### src/rtl/image_sensor_frontend.sv
// image_sensor_frontend: crops a window out of a parallel camera pixel stream and tags frame/line boundaries
// Ports: i_image_sensor_pclk clock, i_rst_n synchronous active-low reset;
//    i_image_sensor_vsync/href/data sensor bus (frame valid, line valid, 8-bit pixel);
//    o_pix_vld/o_pix_data cropped pixels, o_sof/o_eol/o_eof markers qualified by o_pix_vld;
//    o_frame_err pulse when a started frame ends without its last window line;
//    o_meas_width/o_meas_height/o_line_err line/frame statistics, only built with
//    IMAGE_SENSOR_FRONTEND_STATS_EN defined (tied to 0 otherwise).
module image_sensor_frontend #(
   parameter int P_H_START  = 56,
   parameter int P_H_WIDTH  = 640,
   parameter int P_V_START  = 0,
   parameter int P_V_HEIGHT = 480
) (
   input  logic        i_image_sensor_pclk,
   input  logic        i_rst_n,
   input  logic        i_image_sensor_vsync,
   input  logic        i_image_sensor_href,
   input  logic [7:0]  i_image_sensor_data,
   output logic        o_pix_vld,
   output logic [7:0]  o_pix_data,
   output logic        o_sof,
   output logic        o_eol,
   output logic        o_eof,
   output logic        o_frame_err,
   output logic [10:0] o_meas_width,
   output logic [9:0]  o_meas_height,
   output logic        o_line_err
);
   localparam logic [10:0] H_FIRST = 11'(P_H_START);
   localparam logic [10:0] H_LAST  = 11'(P_H_START + P_H_WIDTH - 1);
   localparam logic [10:0] H_W     = 11'(P_H_WIDTH);
   localparam logic [9:0]  V_FIRST = 10'(P_V_START);
   localparam logic [9:0]  V_LAST  = 10'(P_V_START + P_V_HEIGHT - 1);
   localparam logic [9:0]  V_H     = 10'(P_V_HEIGHT);
   typedef enum logic [1:0] {S_IDLE, S_WAIT, S_FRAME} state_t;
   state_t      state, state_nxt;
   logic        live, vsync_r, vsync_d, href_r;
   logic [7:0]  data_r;
   logic [10:0] hcnt, h_off;
   logic [9:0]  vcnt, v_off;
   logic        sof_seen, eof_seen;
   logic        v_rise, v_fall, h_fall, pix, sof, eol, eof;
   // live holds the FSM in S_IDLE until vsync_r carries a real sample, so a
   // frame already running at reset release is never mistaken for a fresh one.
   always_comb begin
      v_rise = vsync_r & ~vsync_d;
      v_fall = ~vsync_r & vsync_d;
      h_fall = ~href_r & (hcnt != '0);
      h_off = hcnt - H_FIRST;
      v_off = vcnt - V_FIRST;
      pix = state == S_FRAME && vsync_r && href_r && h_off < H_W && v_off < V_H;
      sof = pix && hcnt == H_FIRST && vcnt == V_FIRST;
      eol = pix && hcnt == H_LAST;
      eof = eol && vcnt == V_LAST;
      state_nxt = state == S_IDLE ? ((live && !vsync_r) ? S_WAIT : S_IDLE) :
                  state == S_WAIT ? (v_rise ? S_FRAME : S_WAIT) :
                  (v_fall ? S_WAIT : S_FRAME);
   end
   always_ff @(posedge i_image_sensor_pclk) begin
      if (!i_rst_n) begin
         state       <= S_IDLE;
         live        <= 1'b0;
         vsync_r     <= 1'b0;
         vsync_d     <= 1'b0;
         href_r      <= 1'b0;
         data_r      <= '0;
         hcnt        <= '0;
         vcnt        <= '0;
         sof_seen    <= 1'b0;
         eof_seen    <= 1'b0;
         o_pix_vld   <= 1'b0;
         o_pix_data  <= '0;
         o_sof       <= 1'b0;
         o_eol       <= 1'b0;
         o_eof       <= 1'b0;
         o_frame_err <= 1'b0;
      end else begin
         state       <= state_nxt;
         live        <= 1'b1;
         vsync_r     <= i_image_sensor_vsync;
         vsync_d     <= vsync_r;
         href_r      <= i_image_sensor_href;
         data_r      <= i_image_sensor_data;
         hcnt        <= !href_r ? '0 : (&hcnt ? hcnt : hcnt + 11'd1);
         vcnt        <= v_rise ? '0 : (vsync_r && h_fall && !(&vcnt)) ? vcnt + 10'd1 : vcnt;
         sof_seen    <= v_rise ? 1'b0 : sof_seen | sof;
         eof_seen    <= v_rise ? 1'b0 : eof_seen | eof;
         o_pix_vld   <= pix;
         o_pix_data  <= pix ? data_r : '0;
         o_sof       <= sof;
         o_eol       <= eol;
         o_eof       <= eof;
         o_frame_err <= state == S_FRAME && v_fall && sof_seen && !eof_seen;
      end
   end
`ifdef IMAGE_SENSOR_FRONTEND_STATS_EN
   logic have_prev;
   // o_meas_width doubles as the previous line length for the mismatch check.
   always_ff @(posedge i_image_sensor_pclk) begin
      if (!i_rst_n) begin
         o_meas_width  <= '0;
         o_meas_height <= '0;
         o_line_err    <= 1'b0;
         have_prev     <= 1'b0;
      end else begin
         o_meas_width  <= h_fall ? hcnt : o_meas_width;
         o_meas_height <= v_fall ? vcnt : o_meas_height;
         o_line_err    <= h_fall && have_prev && hcnt != o_meas_width;
         have_prev     <= have_prev | h_fall;
      end
   end
`else
   assign o_meas_width  = '0;
   assign o_meas_height = '0;
   assign o_line_err    = 1'b0;
`endif
endmodule

### config.mk
export PLATFORM = ihp-sg13g2
export DESIGN_NAME = image_sensor_frontend
export DESIGN_NICKNAME = d
export VERILOG_FILES = /design/src/rtl/image_sensor_frontend.sv
export SDC_FILE = /design/constraint.sdc
export NUM_CORES = 1
export LEC_CHECK = 0
export BUFFER_PORTS_ARGS = -buffer_cell sg13g2_buf_2
export CAP_MARGIN = 5
export CORE_ASPECT_RATIO = 0.9
export CORE_MARGIN = 25
export CORE_UTILIZATION = 43
export DETAILED_ROUTE_END_ITERATION = 8
export PLACE_DENSITY = 0.73
export SLEW_MARGIN = 20
export SYNTH_ARGS = -nofsm -noshare
export SYNTH_HDL_FRONTEND = slang
export SYNTH_SLANG_ARGS = --single-unit
### constraint.sdc
create_clock -name i_image_sensor_pclk -period 1.9 [get_ports i_image_sensor_pclk]
set_input_delay 0 -clock i_image_sensor_pclk [delete_from_list [all_inputs] [get_ports i_image_sensor_pclk]]
set_output_delay 0 -clock i_image_sensor_pclk [all_outputs]
set_load 0.1 [all_outputs]
==> impl_metrics.tcl, run 1 <==
set metrics [dict create \
    die_w_um 154.3 \
    crit_path_end_kind "register" \
    synth.distinct_cells 30 \
    gr-usage-metal3_pct 6.770 \
    synth_largest_area_cell "dfrbpq_1" \
    ys_top_cells_by_area "dfrbpq_1 58%, and2_1 6.5%, buf_1 4.3%, nor2_1 3.4%, nand3_1 2.6%" \
    clkSlewWorstSetupHoldPaths_ns 0.05 \
    initial_core_util_pct 44.77 \
    io_buffers 24 \
    numCtsBuffers 9 \
    area_delta_synth_final_pct 19.95 \
    grtUsagemetal2_pct 11.54 \
    die_area_um2 22200 \
    tightest_slew_ns 0.2523 \
    ant_nets 0 \
    drv_fanout 0 \
    htreeDepth 3 \
    syn-instance-count 235 \
    grt_usage_pct 4.419 \
    wire_per_inst_um 20.38 \
    drt-total-wl_um 6746 \
    max-clock-path-buffers 2 \
    status "finished clean" \
    yosys_warnings 1 \
    required_ns 2.02 \
    tap-cell-count 0 \
    syn_avg_cell_area_um2 17.92 \
    io_pins 47 \
    drv_slew 0 \
    setup_violations 0 \
    drc_errors 0 \
    routed_via_density 5.036 \
    fin_crit_sh_pct 69.60 \
    top_usage_layer "Metal2" \
    critPathArrivalTime_ns 1.44 \
    fill_cells 544 \
    die_y_um 143.9 \
    core.rowCount 24 \
    cts-root-buf "buf_4" \
    drt_iter0_drc 63 \
    fmax_mhz 756.2 \
    max-slew-margin-rel_pct 89.94 \
    metal2Wirelength_um 3784 \
    crit_path_start_kind "register" \
    synth-seq-cells 50 \
    wl_metal4_um 45 \
    finalSetupTns_ns 0 \
    synth-seq-area-share_pct 58.17 \
    vdd_drop_max_mv 3.689 \
    dp_hpwl_um 5138 \
    antenna_cells 0 \
    hp-class "register to register" \
    clk_latency_ns 0.24 \
    first_pass_iters 4 \
    p_total_mw 1.990 \
    final_nets 339 \
    gp_congestion 0.5287 \
    power.density_nw_per_um2 394.0 \
    fin_crit_ns 1.322 \
    grt_pass1_vias 1705 \
    cts_tree "done" \
    fin_worst_skew_ns 0.004432 \
    grt_max_degree 9 \
    drv_cap 0 \
    synth.top_cell.area_share_pct 58.17 \
    overflow 0 \
    metal4_usage_pct 0 \
    hold_violations 0 \
    cts_resized 0 \
    syn_area_um2 4211 \
    vias 1667 \
    antenna_found_initial 0 \
    critical_path.max_fanout 8 \
    cts_sinks 50 \
    critPathKind "register to register" \
    p_leak_nw 288.3 \
    grt_pass1_wl_um 10710 \
    rsz0062_at_grt "false" \
    drive_gt1_share_pct 12.08 \
    wl_metal3_um 2916 \
    ys.flop_type "dfrbpq_1" \
    core_area_um2 9406 \
]
## worst max-delay path, cell delays in order, from the launching register on
cell and delay (ns):
dfrbpq_1 0.23, nor2b_1 0.14, nand4_1 0.18, a221oi_1 0.17, and3_2 0.23, buf_1 0.15, and2_1 0.11
## per-stage QoR
| step | instances | cell area (µm²) | hold slack, ns | utilization, % | setup WS (ns) |
|---|---|---|---|---|---|
| after floorplan | 305 | 4719 | 0.03223 | - | 0.8299 |
| after global placement | 305 | 4708 | 0.1556 | 50.06 | 0.6061 |
| after detailed placement | 305 | 4708 | 0.1572 | 50.06 | 0.5944 |
| after CTS | 331 | 5051 | 0.2581 | 53.70 | 0.5724 |
| after global routing | 331 | 5051 | 0.2639 | 53.70 | 0.4041 |
| final | 331 | 5051 | 0.2583 | 53.70 | 0.5777 |
## layer usage
layer | vias to the layer above | share of wire (%)
Metal5 | - | 0
Metal4 | 0 | 0.67
Metal3 | 11 | 43
Metal2 | 730 | 56
Metal1 | 926 | -
## power by group
part | internal [mW] | switching [mW]
Combinational | 0.0281 | 0.116
Sequential | 1.43 | 0.00578
Clock | 0.184 | 0.222
Total | 1.65 | 0.344
## registers in the layout (all words and copies together) (netlist names), 2 cells and up
name / cells
data_r: 8
state: 2
o_pix_data: 8
vcnt: 10
hcnt: 11
## Yosys cell counts (3+ instances only)
cell and instances:
a21oi_1 9, a221oi_1 3, and2_1 30, and4_1 7, buf_1 25, buf_4 3, dfrbpq_1 50, inv_1 12
nand2_1 8, nand2b_1 3, nand3_1 12, nand4_1 9, nor2_1 20, nor3_1 9, nor4_1 5, o21ai_1 4
xnor2_1 4, xor2_1 5
## final cells by class
| cell class | instances | area [µm²] | area share [%] |
|---|---|---|---|
| Sequential cell | 50 | 2449 | 48.49 |
| Multi-Input combinational cell | 141 | 1410 | 27.91 |
| Tie cell | 72 | 522.5 | 10.34 |
| Timing Repair Buffer | 41 | 440.9 | 8.728 |
| Clock buffer | 9 | 130.6 | 2.586 |
| Inverter | 12 | 65.32 | 1.293 |
| Clock inverter | 6 | 32.66 | 0.6466 |
## repair_timing
| item | 4_1_cts | 5_1_grt |
|---|---|---|
| endpoints found under the hold margin | 11 | 0 |
| hold buffers | 11 | 0 |
| setup buffers | 0 | 0 |
## cells by family after synthesis
logic type	share of synthesized area, %
AO/OA/AOI/OAI	4.092
flip-flops	58.17
buffers and inverters	8.014
XOR/XNOR	3.102
AND/OR/NAND/NOR	26.28
other	0.3447
## layout by cell type (no fill, tap or decap), types with 11 or more instances in the layout
cell type      synthesis  layout
inv_1                 12      18
nor2_1                20      20
tielo                  1      22
tiehi                  1      50
dlygate4sd3_1          0      11
and2_1                30      30
buf_2                  0      24
dfrbpq_1              50      50
nand3_1               12      12
## worst paths after layout
kind,from,endpoint,slack (ns),cells after the start
worst min-delay path,data_r[3],o_pix_data[3],0.26,1
worst min register to register,data_r[3],o_pix_data[3],0.26,1
worst max register to register,state[1],o_pix_data[0],0.58,6
worst max-delay path,state[1],o_pix_data[0],0.58,6
No activity file was read; power rests on OpenSTA's default activity.
==> inputs of run 2 (changes only) <==
PLACE_DENSITY = 0.75   (was 0.73)
clock period = 1.11 ns   (was 1.9 ns; I/O delays follow)
==> impl_metrics.tcl, run 2 (same netlist as run 1, synthesis figures left out) <==
set metrics [dict create \
    status "finished clean" \
    antenna_found_initial 0 \
    core.rowCount 24 \
    p_leak_nw 274.1 \
    power.density_nw_per_um2 623.7 \
    final_nets 382 \
    dp_hpwl_um 5367 \
    crit_path_start_kind "register" \
    p_seq_share_pct 72.1 \
    top_regs "hcnt x11, vcnt x10" \
    final_common_cell "tiehi" \
    critical_path_buf_inv_count 0 \
    wl_metal4_um 199 \
    place_ws_ns -0.02891 \
    routed_via_density 4.826 \
    area_delta_synth_final_pct 30.16 \
    numCtsBuffers 9 \
    crit_chain "and4_1 -> and2_2 -> and4_2 -> nand3_1 -> a221oi_1" \
    first_pass_iters 4 \
    grt_pass1_vias 1820 \
    largest_register "hcnt" \
    gp_congestion 0.5281 \
    initial_core_util_pct 44.77 \
    die_area_um2 22200 \
    ant_nets 0 \
    required_ns 1.21 \
    critPathKind "register to register" \
    io_buffers 24 \
    fin_worst_skew_ns 0.007000 \
    htreeDepth 3 \
    r2r_start "vcnt[3]" \
    tap-cell-count 0 \
    clkSlewWorstSetupHoldPaths_ns 0.05 \
    combPwrFrac_pct 7.6 \
    drv_fanout 0 \
    swShare_pct 17.38 \
    max-slew-margin-rel_pct 91.03 \
    die_w_um 154.3 \
    wire_per_inst_um 18.91 \
    p_switching_mw 0.5942 \
    die_y_um 143.9 \
    largest_reg_flops 11 \
    fin_crit_ns 1.090 \
    tightest_slew_ns 0.2249 \
    fill_cells 496 \
    vdd_drop_max_mv 8.514 \
    vias 1805 \
    antenna_cells 0 \
    metal2Wirelength_um 3955 \
    drv_slew 0 \
    grt_usage_pct 4.514 \
    drc_errors 0 \
    seqCellArea_um2 2462 \
    grt_pass1_wl_um 11060 \
    rrSetupSlack_ns 0.02 \
    cts_tree "done" \
    overflow 0 \
    hold_violations 0 \
    crit_path_top_delay_cell "and4_2" \
    clkPwrFrac_pct 20.4 \
    clk_latency_ns 0.23 \
    core_area_um2 9406 \
    drt_iter0_drc 66 \
    wl_metal3_um 2916 \
    rsz0062_at_grt "true" \
    internal_power_mw 2.824 \
    critical_path.max_fanout 7 \
    whs_path_depth 1 \
    hold_path_startpoint "data_r[0]" \
    fmax_mhz 917.6 \
    cpPeakStageDelay_ns 0.23 \
    drv_cap 0 \
    io_pins 47 \
    max-clock-path-buffers 2 \
    hold_path_end "o_pix_data[0]" \
    hp-class "register to register" \
    cts-root-buf "buf_4" \
    multi_input_area_um2 1450 \
    grt_max_degree 9 \
    top_layer "Metal4" \
    drt-total-wl_um 7072 \
    crit_path_end_kind "register" \
    setup_violations 0 \
    drive_gt1_share_pct 17.65 \
    layout_common_cells "50 x tiehi, 43 x dfrbpq_1, 37 x buf_1" \
    cts_sinks 50 \
    p_total_mw 3.419 \
    critPathArrivalTime_ns 1.19 \
    fin_crit_sh_pct 98.18 \
    timing.final.ws_setup_ns 0.02021 \
    crit_family "simple AND/OR/NAND/NOR gates" \
    worst_r2r_endpoint "vcnt[8]" \
    reg2reg_depth 5 \
]
## run 2: power by group through the flow
stage	clock, mW	combinational [mW]	sequential [mW]
finish	0.696	0.259	2.46
global route	0.786	0.277	2.46
CTS	0.723	0.249	2.46
detailed placement	0	0.225	2.49
global placement	0	0.224	2.49
floorplan	0	0.213	2.49
## run 2: metal layers
| metal | GRT usage [%] | vias to the layer above |
|---|---|---|
| Metal5 | 0 | - |
| Metal4 | 0 | 0 |
| Metal3 | 6.738 | 38 |
| Metal2 | 12.03 | 754 |
| Metal1 | - | 1013 |
## run 2: worst register-to-register path, stage by stage, from the launching register on
cell and delay (ns):
dfrbpq_1 0.19, and4_1 0.19, and2_2 0.12, and4_2 0.23
nand3_1 0.09, a221oi_1 0.14
## run 2: area by class of cell
| cell class | instances | share of cell area (%) |
|---|---|---|
| Sequential cell | 50 | 44.92 |
| Multi-Input combinational cell | 141 | 26.45 |
| Timing Repair Buffer | 84 | 14.93 |
| Tie cell | 72 | 9.533 |
| Clock buffer | 9 | 2.383 |
| Inverter | 12 | 1.192 |
| Clock inverter | 6 | 0.5958 |
## run 2: worst max-delay path by stage
| stage | start | to | slack [ns] | depth (start not counted) |
|---|---|---|---|---|
| after floorplan | hcnt[7] | eof_seen | 0.04 | 5 |
| after global placement | hcnt[3] | hcnt[4] | -0.003 | 6 |
| after detailed placement | hcnt[3] | hcnt[4] | -0.03 | 6 |
| after CTS | hcnt[4] | hcnt[10] | -0.01 | 5 |
| after global routing | vcnt[3] | vcnt[8] | -0.09 | 5 |
| final | vcnt[3] | vcnt[8] | 0.02 | 5 |
## run 2: through the flow
| stage | setup TNS (ns) | area, µm² | utilization [%] | std cells | hold slack, ns |
|---|---|---|---|---|---|
| 2_1_floorplan | 0 | 4719 | - | 305 | 0.03223 |
| 3_3_place_gp | -0.005908 | 4966 | 52.80 | 338 | 0.1556 |
| 3_5_place_dp | -0.1075 | 4966 | 52.80 | 338 | 0.1561 |
| 4_1_cts | -0.02168 | 5343 | 56.81 | 366 | 0.2632 |
| 5_1_grt | -1.338 | 5481 | 58.28 | 374 | 0.2663 |
| 6_report | 0 | 5481 | 58.28 | 374 | 0.2647 |
## run 2: what timing repair did
action,in CTS,in global routing
setup endpoints to repair,15,33
resized for setup,2,20
pin swaps,5,33
hold buffers,11,0
endpoints found under the hold margin,11,0
setup buffers,2,8
